**src/rtl/mips_defs_pkg.sv**
```systemverilog
// Shared constants for the multi-cycle MIPS datapath: instruction opcodes,
// ALU operation codes (also used by the ALU) and control FSM state encodings.
package mips_defs;

    // Instruction opcodes, IR[31:26]
    localparam logic [5:0] OP_RTYPE = 6'b000000;
    localparam logic [5:0] OP_LW    = 6'b100011;
    localparam logic [5:0] OP_SW    = 6'b101011;
    localparam logic [5:0] OP_BEQ   = 6'b000100;
    localparam logic [5:0] OP_J     = 6'b000010;
    localparam logic [5:0] OP_ADDI  = 6'b001000;

    // ALU operation select
    localparam logic [1:0] ALU_ADD  = 2'b00;
    localparam logic [1:0] ALU_SUB  = 2'b01;
    localparam logic [1:0] ALU_FUNC = 2'b10;

    // ALU operand B select
    localparam logic [1:0] SRCB_REG   = 2'b00;
    localparam logic [1:0] SRCB_FOUR  = 2'b01;
    localparam logic [1:0] SRCB_IMM   = 2'b10;
    localparam logic [1:0] SRCB_IMMSH = 2'b11;

    // PC source select
    localparam logic [1:0] PCSRC_ALU    = 2'b00;
    localparam logic [1:0] PCSRC_ALUOUT = 2'b01;
    localparam logic [1:0] PCSRC_JUMP   = 2'b10;

    // Control FSM state encodings; codes 13..15 are unused
    localparam logic [3:0] S_RST     = 4'd0;
    localparam logic [3:0] S_FETCH   = 4'd1;
    localparam logic [3:0] S_DECODE  = 4'd2;
    localparam logic [3:0] S_MEMADR  = 4'd3;
    localparam logic [3:0] S_MEMRD   = 4'd4;
    localparam logic [3:0] S_MEMWB   = 4'd5;
    localparam logic [3:0] S_MEMWR   = 4'd6;
    localparam logic [3:0] S_EXEC    = 4'd7;
    localparam logic [3:0] S_RTYPEWB = 4'd8;
    localparam logic [3:0] S_BRANCH  = 4'd9;
    localparam logic [3:0] S_JUMP    = 4'd10;
    localparam logic [3:0] S_ADDI_EX = 4'd11;
    localparam logic [3:0] S_ADDI_WB = 4'd12;

    // True for every opcode the controller knows how to sequence
    function automatic logic op_supported(input logic [5:0] op);
        return (op == OP_RTYPE) || (op == OP_LW) || (op == OP_SW) ||
               (op == OP_BEQ)   || (op == OP_J)  || (op == OP_ADDI);
    endfunction

endpackage

```
**src/rtl/mc_ctrl.sv**
```systemverilog
// Multi-cycle MIPS control FSM. Sequences fetch/decode/execute/memory/
// write-back, waits on mem_ready for every memory access, and drives the
// ALU operation, operand muxes and all datapath enables.
module mc_ctrl
    import mips_defs::*;
(
    input  logic       clk,
    input  logic       rst,
    input  logic [5:0] op,
    input  logic       zero,
    input  logic       mem_ready,
    output logic [1:0] ALUop,
    output logic       ALUSrcA,
    output logic [1:0] ALUSrcB,
    output logic       IorD,
    output logic       MemRead,
    output logic       MemWrite,
    output logic       IRWrite,
    output logic       RegDst,
    output logic       MemtoReg,
    output logic       RegWrite,
    output logic [1:0] PCSource,
    output logic       pc_en,
    output logic       instr_done,
    output logic       illegal,
    output logic [3:0] state
);

    logic [3:0] state_reg;
    logic [3:0] state_next;
    logic       pc_write;
    logic       pc_write_cond;

    assign state = state_reg;

    // State register; reset is asynchronous so outputs drop without a clock
    always_ff @(posedge clk or posedge rst) begin
        if (rst) begin
            state_reg <= S_RST;
        end else begin
            state_reg <= state_next;
        end
    end

    // Next-state logic; memory states hold until the handshake completes
    always_comb begin
        state_next = S_FETCH;
        case (state_reg)
            S_RST:     state_next = S_FETCH;
            S_FETCH:   state_next = mem_ready ? S_DECODE : S_FETCH;
            S_DECODE: begin
                case (op)
                    OP_RTYPE:     state_next = S_EXEC;
                    OP_LW, OP_SW: state_next = S_MEMADR;
                    OP_BEQ:       state_next = S_BRANCH;
                    OP_J:         state_next = S_JUMP;
                    OP_ADDI:      state_next = S_ADDI_EX;
                    default:      state_next = S_FETCH;
                endcase
            end
            S_MEMADR:  state_next = (op == OP_LW) ? S_MEMRD : S_MEMWR;
            S_MEMRD:   state_next = mem_ready ? S_MEMWB : S_MEMRD;
            S_MEMWB:   state_next = S_FETCH;
            S_MEMWR:   state_next = mem_ready ? S_FETCH : S_MEMWR;
            S_EXEC:    state_next = S_RTYPEWB;
            S_RTYPEWB: state_next = S_FETCH;
            S_BRANCH:  state_next = S_FETCH;
            S_JUMP:    state_next = S_FETCH;
            S_ADDI_EX: state_next = S_ADDI_WB;
            S_ADDI_WB: state_next = S_FETCH;
            default:   state_next = S_FETCH;
        endcase
    end

    // Output decode: Moore from state, with handshake/zero qualifiers folded in.
    // rst forces everything low so no write enable can appear during reset.
    always_comb begin
        ALUop         = ALU_ADD;
        ALUSrcA       = 1'b0;
        ALUSrcB       = SRCB_REG;
        IorD          = 1'b0;
        MemRead       = 1'b0;
        MemWrite      = 1'b0;
        IRWrite       = 1'b0;
        RegDst        = 1'b0;
        MemtoReg      = 1'b0;
        RegWrite      = 1'b0;
        PCSource      = PCSRC_ALU;
        instr_done    = 1'b0;
        illegal       = 1'b0;
        pc_write      = 1'b0;
        pc_write_cond = 1'b0;
        if (!rst) begin
            case (state_reg)
                S_FETCH: begin
                    MemRead  = 1'b1;
                    ALUSrcB  = SRCB_FOUR;
                    IRWrite  = mem_ready;
                    pc_write = mem_ready;
                end
                S_DECODE: begin
                    ALUSrcB = SRCB_IMMSH;
                    if (!op_supported(op)) begin
                        illegal    = 1'b1;
                        instr_done = 1'b1;
                    end
                end
                S_MEMADR: begin
                    ALUSrcA = 1'b1;
                    ALUSrcB = SRCB_IMM;
                end
                S_MEMRD: begin
                    MemRead = 1'b1;
                    IorD    = 1'b1;
                end
                S_MEMWB: begin
                    RegWrite   = 1'b1;
                    MemtoReg   = 1'b1;
                    instr_done = 1'b1;
                end
                S_MEMWR: begin
                    MemWrite   = 1'b1;
                    IorD       = 1'b1;
                    instr_done = mem_ready;
                end
                S_EXEC: begin
                    ALUSrcA = 1'b1;
                    ALUop   = ALU_FUNC;
                end
                S_RTYPEWB: begin
                    RegWrite   = 1'b1;
                    RegDst     = 1'b1;
                    instr_done = 1'b1;
                end
                S_BRANCH: begin
                    ALUSrcA       = 1'b1;
                    ALUop         = ALU_SUB;
                    pc_write_cond = 1'b1;
                    PCSource      = PCSRC_ALUOUT;
                    instr_done    = 1'b1;
                end
                S_JUMP: begin
                    pc_write   = 1'b1;
                    PCSource   = PCSRC_JUMP;
                    instr_done = 1'b1;
                end
                S_ADDI_EX: begin
                    ALUSrcA = 1'b1;
                    ALUSrcB = SRCB_IMM;
                end
                S_ADDI_WB: begin
                    RegWrite   = 1'b1;
                    instr_done = 1'b1;
                end
                default: begin
                end
            endcase
        end
    end

    // Branch enable follows zero combinationally within S_BRANCH
    assign pc_en = pc_write | (pc_write_cond & zero);

endmodule

```
**config.mk**
```make
export PLATFORM = asap7
export DESIGN_NAME = mc_ctrl
export DESIGN_NICKNAME = d
export VERILOG_FILES = /design/src/rtl/mips_defs_pkg.sv /design/src/rtl/mc_ctrl.sv
export SDC_FILE = /design/constraint.sdc
export NUM_CORES = 1
export LEC_CHECK = 0
export ABC_AREA = 1
export BUFFER_PORTS_ARGS = -buffer_cell BUFx2_ASAP7_75t_R
export CORE_ASPECT_RATIO = 0.9
export CORE_MARGIN = 1
export CORE_UTILIZATION = 30
export CORNER = TC
export CTS_CLUSTER_SIZE = 20
export DETAILED_ROUTE_END_ITERATION = 8
export SLEW_MARGIN = 0
export SYNTH_ARGS = -nofsm -noshare
export SYNTH_HDL_FRONTEND = slang
export SYNTH_SLANG_ARGS = --single-unit
```
**constraint.sdc**
```tcl
# times in ps, capacitances in fF
create_clock -name clk -period 510 [get_ports clk]
set_input_delay 51 -clock clk [delete_from_list [all_inputs] [get_ports clk]]
set_output_delay 51 -clock clk [all_outputs]
set_load 3 [all_outputs]
```
# Word-level counts from Yosys, hierarchy flattened
# Cells that the tools add are included.
[totals] reg_bits=4 latchBits=0 mem_bits_rw=0 mem_bits_ro=0 output_inout_bits=21 n_memories=0
[classes] add_sub_neg=0 mul=0 div_mod_pow=0 order_cmp=0 eq_ne=17 n_shift=0 mux=37 bitwise=2 n_reduce_logical=13
[op_table] operator="$pmux W4 S7" count=1
[op_table] operator="$mux W1" count=24
[op_table] operator="$eq A4 B4 Y1 const B" count=5
[op_table] operator="$pmux W4 S5" count=1
[op_table] operator="$eq A4 B3 Y1 const B" count=4
[op_table] operator="$eq A6 B6 Y1 const B" count=2
[op_table] operator="$mux W2" count=5
[op_table] operator="$eq A4 B2 Y1 const B" count=2
[op_table] operator="$pmux W2 S2" count=2
[op_table] operator="$reduce_or A2 Y1" count=4
[op_table] operator="$eq A6 B2 Y1 const B" count=1
[op_table] operator="$eq A6 B3 Y1 const B" count=1
[op_table] operator="$eq A6 B4 Y1 const B" count=1
[op_table] operator="$logic_not A6 Y1" count=1
[op_table] operator="$pmux W2 S3" count=1
[op_table] operator="$logic_or A1 B1 Y1" count=5
[op_table] operator="$reduce_or A5 Y1" count=1
[op_table] operator="$eq A4 B1 Y1 const B" count=1
[op_table] operator="$reduce_or A4 Y1" count=1
[op_table] operator="$mux W3" count=1
[op_table] operator="$pmux W1 S3" count=1
[op_table] operator="$reduce_or A3 Y1" count=1
[op_table] operator="$pmux W1 S2" count=1
[op_table] operator="$and A1 B1 Y1" count=1
[op_table] operator="$or A1 B1 Y1" count=1

# Depth between registers and ports, before layout
# Gate-level depths: netlist of run 1.
[logic_depth] depth_word=9 mapped_depth=7

# Least setup slack after synthesis of run 1
# Ideal clock, no wire load.
[synth_timing] path_type="reg-to-output" from="register state_reg[3] (netlist: state[3])" to="output PCSource[0]" t_arrival_ps=205.2 required_time_ps=459.0 path_slack_ps=253.8 stages_incl_launch_ff=7 path_buffers=1 path_cell_list="DFFASRHQNx1 > INVx6 > NAND2x2 > INVx4 > NAND2x2 > NOR2x2 > BUFx2"
[synth_between] elab_chain_len=3 word_cells_on_any_way=4 cone_classes="eq/ne (2); mux (2)"
[synth_lines] item="start: declaration" line="mc_ctrl.sv:29" rtl="logic [3:0] state_reg;"
[synth_lines] item="start signal: assignment" line="mc_ctrl.sv:41" rtl="state_reg <= state_next;"
[synth_lines] item="$eq A4 B4 Y1" line="mc_ctrl.sv:94" rtl="case (state_reg)"
[synth_lines] item="$pmux W2 S2 (*)" line="mc_ctrl.sv:94"
[synth_lines] item="$mux W2 (*)" line="mc_ctrl.sv:93" rtl="if (!rst) begin"
[synth_lines] item="end: declaration" line="mc_ctrl.sv:22" rtl="output logic [1:0] PCSource,"
# Mark *: on every way between the ends. The rest lies on a longest branch, timed or not.

# Worst setup path in the final report of run 1
[layout_timing] from="register state_reg[0] (netlist: state[0])" to="output instr_done"
[layout_between] elab_chain_len=4 word_cells_on_any_way=10 cone_classes="eq/ne (7); mux (2); reduce/logical (1)"
[layout_lines] item="$eq A4 B4 Y1 / $eq A4 B3 Y1 (equally long branches)" line="mc_ctrl.sv:94"
[layout_lines] item="$reduce_or A5 Y1 (no source line)"
[layout_lines] item="$pmux W1 S3 (*)" line="mc_ctrl.sv:94"
[layout_lines] item="$mux W1 (*)" line="mc_ctrl.sv:93"
[layout_lines] item="end: declaration" line="mc_ctrl.sv:24" rtl="output logic instr_done,"
# Marked as above.

==> metrics.log, run 1 <==
INFO  metric status = finished, final reports clean
INFO  metric sequential_element_share_of_the_synthesized_area = 13.2%
INFO  metric detailedRoute.firstIterationViolations = 6
INFO  metric track_usage = 4.63%
INFO  metric clock_sinks = 4
INFO  metric io_buffer_count = 30
INFO  metric pin_count_of_the_biggest_net_entering_global_routing = 16
INFO  metric number_of_unique_standard_cell_types_used_by_synthesis = 26
INFO  metric vias = 920
INFO  metric fp.coreArea = 36.7 µm²
INFO  metric post-route-drc-count = 0
INFO  metric final-max-slew-violation-count = 0
INFO  metric pin_count = 31
INFO  metric report.final.hold_viol_count = 0
INFO  metric fillers = 201
INFO  metric clk-insertion-delay-late = 34 ps
INFO  metric post_synthesis_area_per_instance = 0.112 µm²
INFO  metric postSynthRegisterBits = 4
INFO  metric slew_headroom = 68.3%
INFO  metric postLayoutCoreUtil = 40.3%
INFO  metric worst-r2r-setup-slack = 280 ps
INFO  metric cts_hold_buf = 0
INFO  metric maxCapViolations = 0
INFO  metric power_leakage = 11.9 nW
INFO  metric peakVddDrop = 1810 µV
INFO  metric n_antenna_cell = 0
INFO  metric path_clk_slew = 9 ps
INFO  metric largest_reg_flops = 4
INFO  metric crit_fanout = 7
INFO  metric ant_nets = 0
INFO  metric yosysWarningCount = 1
INFO  metric critical_path.max_stage_delay = 97 ps
INFO  metric design.final.nets = 148
INFO  metric detail_route.first_pass.iterations = 2
INFO  metric cp-end-kind = output port
INFO  metric largest_delay_share_family_worst_path = flip-flops
INFO  metric layout_min_cycle_time = 322 ps
INFO  metric worst-setup-path-type = flop to output port
INFO  metric crit_chain = INVx8, NOR2x2, NAND3x1, NOR2x1, NAND2x1, OAI21x1, BUFx2
INFO  metric most-common-layout-cells = BUFx2, NOR2x1, NAND2x1
INFO  metric cp_data_required_time = 459 ps
INFO  metric worstReg2RegEnd = state[0]
INFO  metric pre_cts_ws = 226 ps
INFO  metric timing.final.crit_share = 63.0%
INFO  metric first_global_vias = 911
INFO  metric cts_tree = built
INFO  metric place_inst = 175
INFO  metric totalWireLength = 225 µm
INFO  metric number_of_cells_in_the_finished_layout_apart_from_fillers = 178
INFO  metric routed_wire_length_per_instance = 1.26 µm
INFO  metric cellPowerDensity = 10400 nW/µm²
INFO  metric final_critical_path_setup_slack = 188 ps
INFO  metric crit_buf_inv = 2
INFO  metric grt_pass1_wl = 389 µm
INFO  metric timing.rr.start = state[0]
INFO  metric cts.repair_timing.setup_buffer_count = 0
INFO  metric finalSetupViolations = 0
INFO  metric areaGrowthSynthToFinish = 28.8%
INFO  metric row_count = 21
INFO  metric cp_slowest_cell = DFFASRHQNx1
INFO  metric sequential_cell_area = 1.52 µm²
INFO  metric final_layout_size_suffix_gt1_share = 44.1%
INFO  metric routabilityCongestion = 0.477
INFO  metric layout.cells.most_common = BUFx2
INFO  metric grt_setup_unrepaired = no
INFO  metric effective_utilization_at_floorplan = 31.3%
INFO  metric worst_setup_path_start_kind = flop
INFO  metric ff2ff_path_depth = 5
INFO  metric maximum_clock_frequency = 3.11 GHz
INFO  metric cts_max_level = 1
INFO  metric syn-instance-count = 103
INFO  metric post_cts_resized = 0
INFO  metric worst-slew-pin-transition = 101 ps
INFO  metric clock_tree.root_cell = BUFx2
INFO  metric multi_input_gate_area_in_the_final_layout = 8.54 µm²
INFO  metric die_h = 7.87 µm
INFO  metric routed_via_density = 5.17
INFO  metric clock_tree.buffer_depth = 2
INFO  metric holdCritPathClass = input port to asynchronous set/reset pin
INFO  metric sum_neg_setup_slack = 0 ps
INFO  metric total_standard_cell_area_after_synthesis = 11.5 µm²
INFO  metric number_of_buffers_added_by_the_clock_tree_synthesis_step = 3
INFO  metric horizontal_die_dimension = 8.52 µm
INFO  metric overflow_left_after_global_routing = 0
INFO  metric fin_skew = 1.05 ps
INFO  metric post_detail_place_hpwl = 202 µm
INFO  metric design.die.area = 67.1 µm²
INFO  metric critPathArrivalTime = 271 ps
==> worst max-delay path by stage <==
stage / to / depth (start not counted) / slack, ps / startpoint
after floorplan: PCSource[0] / 6 / 254 / state[3]
after global placement: instr_done / 7 / 229 / state[0]
after detailed placement: instr_done / 7 / 226 / state[0]
after CTS: instr_done / 7 / 187 / state[0]
after global routing: instr_done / 7 / 176 / state[0]
final: instr_done / 7 / 188 / state[0]
==> kinds of logic after synthesis <==
family | count (synthesis) | synth area share (%)
and+or+nand+nor | 64 | 59.6
other | 1 | 0.381
AOI/OAI and AO/OA | 16 | 14.7
DFF | 4 | 13.2
buffers and inverters | 18 | 12.1
==> cell usage after synthesis, drive strengths merged <==
library cell  count  area share (%)
OA21              2             1.8
AOI21             4             4.1
AND2              6             4.6
NOR3              4             5.6
TIEHI             1            0.38
BUF               3             3.9
INV              15             8.1
DFFASRHQN         4              13
OAI21             3             3.0
NAND3             2             2.8
NAND2            20              18
AOI22             1             1.3
AO21              6             4.6
AND3              7             6.3
NOR2             23              21
OR3               2             1.5
==> through the flow <==
stage | total power, mW | cell area, µm² | hold WS (ps)
2_1_floorplan | 0.128 | 11.6 | 57.8
3_3_place_gp | 0.146 | 14.6 | 72.5
3_5_place_dp | 0.145 | 14.6 | 72.5
4_1_cts | 0.155 | 14.8 | 36.5
5_1_grt | 0.161 | 14.8 | 37.8
6_report | 0.154 | 14.8 | 37.3
==> final cells by class <==
type | count | area share (%)
multi-input combinational | 80 | 57.7
timing repair buffer | 30 | 14.8
sequential | 4 | 10.2
tap | 42 | 8.28
inverter | 15 | 6.31
clock buffer | 3 | 1.48
tie | 4 | 1.18
==> layer usage <==
metal | routed length, µm | GRT usage [%] | up-vias
M1 | - | - | 384
M2 | 84 | 10.1 | 454
M3 | 102 | 8.37 | 63
M4 | 23 | 1.80 | 19
M5 | 14 | 2.55 | 0
M6 | 0 | 0 | 0
M7 | 0 | 0 | -
==> where the power goes <==
part	internal, mW	leakage, nW	switching, mW	total (mW)
logic	0.0441	11.0	0.0719	0.116
registers	0.0152	0.677	0.0132	0.0284
clock network	0.00590	0.205	0.00352	0.00942
total	0.0652	11.9	0.0886	0.154
Power figures use the tool's default switching activity.
==> run 2, diff against run 1 <==
--- a/config.mk
+++ b/config.mk
@@ -5,7 +5,7 @@
 export SDC_FILE = /design/constraint.sdc
 export NUM_CORES = 1
 export LEC_CHECK = 0
-export ABC_AREA = 1
+export ABC_AREA = 0
 export BUFFER_PORTS_ARGS = -buffer_cell BUFx2_ASAP7_75t_R
 export CORE_ASPECT_RATIO = 0.9
 export CORE_MARGIN = 1
==> constraint.sdc (replaced) <==
# times in ps, capacitances in fF
create_clock -name clk -period 310 [get_ports clk]
set_input_delay 31 -clock clk [delete_from_list [all_inputs] [get_ports clk]]
set_output_delay 31 -clock clk [all_outputs]
set_load 3 [all_outputs]
==> run 2 against run 1 <==
Setup slack lost 170 ps. Die area shrank 14%. First-iteration DRC count grew to 6.3 times the previous value. Core utilization grew 2.9 points. Largest power group unchanged.
==> metrics.log, run 2 <==
INFO  metric timing.rr.start = state[2]
INFO  metric synth-main-ff-cell = DFFASRHQNx1
INFO  metric place_inst = 155 (-11%)
INFO  metric post_cts_resized = 0 (unchanged)
INFO  metric row_count = 19 (-9.5%)
INFO  metric path_clk_slew = 10 ps (about the same)
INFO  metric report.final.hold_viol_count = 0 (unchanged)
INFO  metric top_cell_types_by_occurrence_after_synthesis = OR4x1, AND2x2, AND3x1, NAND2x1
INFO  metric drt-m2-wl = 91 µm (+8.3%)
INFO  metric number_of_buffers_added_by_the_clock_tree_synthesis_step = 3 (unchanged)
INFO  metric routed_via_density = 5.97 (+15%)
INFO  metric cts_max_level = 1 (unchanged)
INFO  metric n_antenna_cell = 0 (unchanged)
INFO  metric worst_setup_path_start_kind = flop
INFO  metric post-route-drc-count = 0 (unchanged)
INFO  metric cell_taking_the_most_area_after_synthesis = DFFASRHQNx1
INFO  metric horizontal_die_dimension = 7.91 µm (-7.2%)
INFO  metric maxCapViolations = 0 (unchanged)
INFO  metric clk-insertion-delay-late = 34 ps (about the same)
INFO  metric worst-setup-path-type = flop to output port
INFO  metric timing.final.crit_share = 94.3%
INFO  metric ys_async_sr_fraction = 100% (unchanged)
INFO  metric number_of_cells_in_the_finished_layout_apart_from_fillers = 158 (-11%)
INFO  metric largest_reg_flops = 4 (unchanged)
INFO  metric clock_tree.buffer_depth = 2 (unchanged)
INFO  metric crit_fanout = 10 (+3)
INFO  metric cts_hold_buf = 0 (unchanged)
INFO  metric detailroute.wirelength.m3 = 106 µm (+3.9%)
INFO  metric post_detail_place_hpwl = 188 µm (-7.1%)
INFO  metric critPathArrivalTime = 261 ps (-9 ps)
INFO  metric post_synthesis_area_per_instance = 0.110 µm² (-1.8%)
INFO  metric vias = 943 (+2.5%)
INFO  metric area_contributors_post_synth = DFFASRHQNx1, OR4x1, OA211x2
INFO  metric critical_path.startpoint = state[2]
INFO  metric cp_data_required_time = 279 ps (-180 ps)
INFO  metric grt_pass1_wl = 383 µm (-1.5%)
INFO  metric slew_headroom = 75.2% (+6.9 points)
INFO  metric cts_tree = built
INFO  metric pin_count = 31 (unchanged)
INFO  metric timing.hold.ws = 6.01 ps (-31.3 ps)
INFO  metric final_layout_size_suffix_gt1_share = 53.3% (+9.2 points)
INFO  metric finalSetupViolations = 0 (unchanged)
INFO  metric areaGrowthSynthToFinish = 37.0%
INFO  metric totalWireLength = 237 µm (+5.3%)
INFO  metric syn-instance-count = 86 (-17%)
INFO  metric track_usage = 5.28% (+0.66 points)
INFO  metric total_standard_cell_area_after_synthesis = 9.42 µm² (-18%)
INFO  metric clock_sinks = 4 (unchanged)
INFO  metric fillers = 178 (-11%)
INFO  metric design.die.area = 57.8 µm² (-14%)
INFO  metric maximum_clock_frequency = 3.42 GHz
INFO  metric first_global_vias = 883 (-3.1%)
INFO  metric grt_setup_unrepaired = no
INFO  metric routed-wl-m4 = 27 µm (+17%)
INFO  metric overflow_left_after_global_routing = 0 (unchanged)
INFO  metric layout.cells.most_common = BUFx2
INFO  metric design.final.nets = 132 (-11%)
INFO  metric number_of_unique_standard_cell_types_used_by_synthesis = 29 (+12%)
INFO  metric worst-r2r-setup-slack = 68 ps (-212 ps)
INFO  metric detailedRoute.firstIterationViolations = 38 (+32)
INFO  metric power_leakage = 11.2 nW (-5.9%)
INFO  metric final-max-slew-violation-count = 0 (unchanged)
INFO  metric clock_tree.root_cell = BUFx2
INFO  metric sequential_element_share_of_the_synthesized_area = 16.1% (+2.9 points)
INFO  metric cellPowerDensity = 15300 nW/µm² (+47%)
INFO  metric postSynthRegisterBits = 4 (unchanged)
INFO  metric io_buffer_count = 30 (unchanged)
INFO  metric routed_wire_length_per_instance = 1.50 µm (+19%)
INFO  metric yosysTopAreaCellShare = 16.1% (+2.9 points)
INFO  metric cts.repair_timing.setup_buffer_count = 0 (unchanged)
INFO  metric layout_min_cycle_time = 292 ps
INFO  metric peakVddDrop = 6560 µV (+260%)
INFO  metric worst-slew-pin-transition = 79.4 ps (-22.0 ps)
INFO  metric routabilityCongestion = 0.466 (-2.4%)
INFO  metric yosysWarningCount = 1 (unchanged)
INFO  metric fin_skew = 1.12 ps (+0.0654 ps)
INFO  metric most-common-layout-cells = BUFx2, OR4x1
INFO  metric effective_utilization_at_floorplan = 31.5% (+0.21 points)
INFO  metric yosys.cell_count.top_type = OR4x1
INFO  metric sum_neg_setup_slack = 0 ps (unchanged)
INFO  metric holdCritPathClass = input port to asynchronous set/reset pin
INFO  metric fp.coreArea = 29.9 µm² (-19%)
INFO  metric detail_route.first_pass.iterations = 2 (unchanged)
INFO  metric cp-end-kind = output port
INFO  metric pin_count_of_the_biggest_net_entering_global_routing = 14 (-2)
INFO  metric die_h = 7.32 µm (-7.1%)
INFO  metric status = finished, final reports clean
INFO  metric ant_nets = 0 (unchanged)
[run 2: final timing paths]
| kind | to | cells after the start |
|---|---|---|
| max in group asynchronous | state[1] | 2 |
| min reg2reg | state[0] | 2 |
| max reg2reg | state[0] | 4 |
| max | instr_done | 4 |
| min in group clk | state[2] | 3 |
| min | state[2] | 2 |
[run 2: per-stage QoR]
stage,area [µm²],utilization [%],power [mW],setup slack [ps]
after floorplan,9.55,-,0.149,64.4
after global placement,12.7,42.4,0.181,58.7
after detailed placement,12.7,42.4,0.182,55.6
after CTS,12.9,43.1,0.199,17.8
after global routing,12.9,43.1,0.206,9.04
final,12.9,43.1,0.198,17.6
[run 2: per-layer routing]
metal  vias to the layer above  share of wire, %  track usage (%)
M5                           0               4.6             2.57
M2                         502                38             11.4
M7                           -                 0                0
M1                         380                 -                -
M6                           0                 0                0
M3                          50                45             9.97
M4                          11                11             2.02
[run 2: cell type report]
cell class | count | area (µm²) | share of cell area [%]
Sequential cell | 4 | 1.52 | 11.8
Tie cell | 4 | 0.175 | 1.36
Tap cell | 38 | 1.11 | 8.59
Timing Repair Buffer | 36 | 2.71 | 21.0
Multi-Input combinational cell | 65 | 6.75 | 52.3
Clock buffer | 3 | 0.219 | 1.69
Inverter | 8 | 0.423 | 3.28
[run 2: critical path: stages, from the launching register on]
cell and delay, ps:
DFFASRHQNx1 88, INVx1 53, AND3x1 34, AO221x2 28
BUFx2 23
[run 2: cells by family (layout without fill, tap and decap cells)]
family | count (synthesis) | in the layout | synth area share, %
and+or+nand+nor | 41 | 41 | 41.8
AOI/OAI and AO/OA | 21 | 21 | 25.1
buffers and inverters | 16 | 47 | 11.8
DFF | 4 | 4 | 16.1
xor gates and xnor gates | 2 | 2 | 3.41
adders and majority gates | 1 | 1 | 1.39
other | 1 | 4 | 0.464
[run 2: power breakdown]
group / leakage, nW / internal, mW / switching [mW] / total (mW)
logic: 10.4 / 0.0709 / 0.0793 / 0.150
clock network: 0.205 / 0.00972 / 0.00603 / 0.0158
registers: 0.647 / 0.0215 / 0.0104 / 0.0319
total: 11.2 / 0.102 / 0.0957 / 0.198
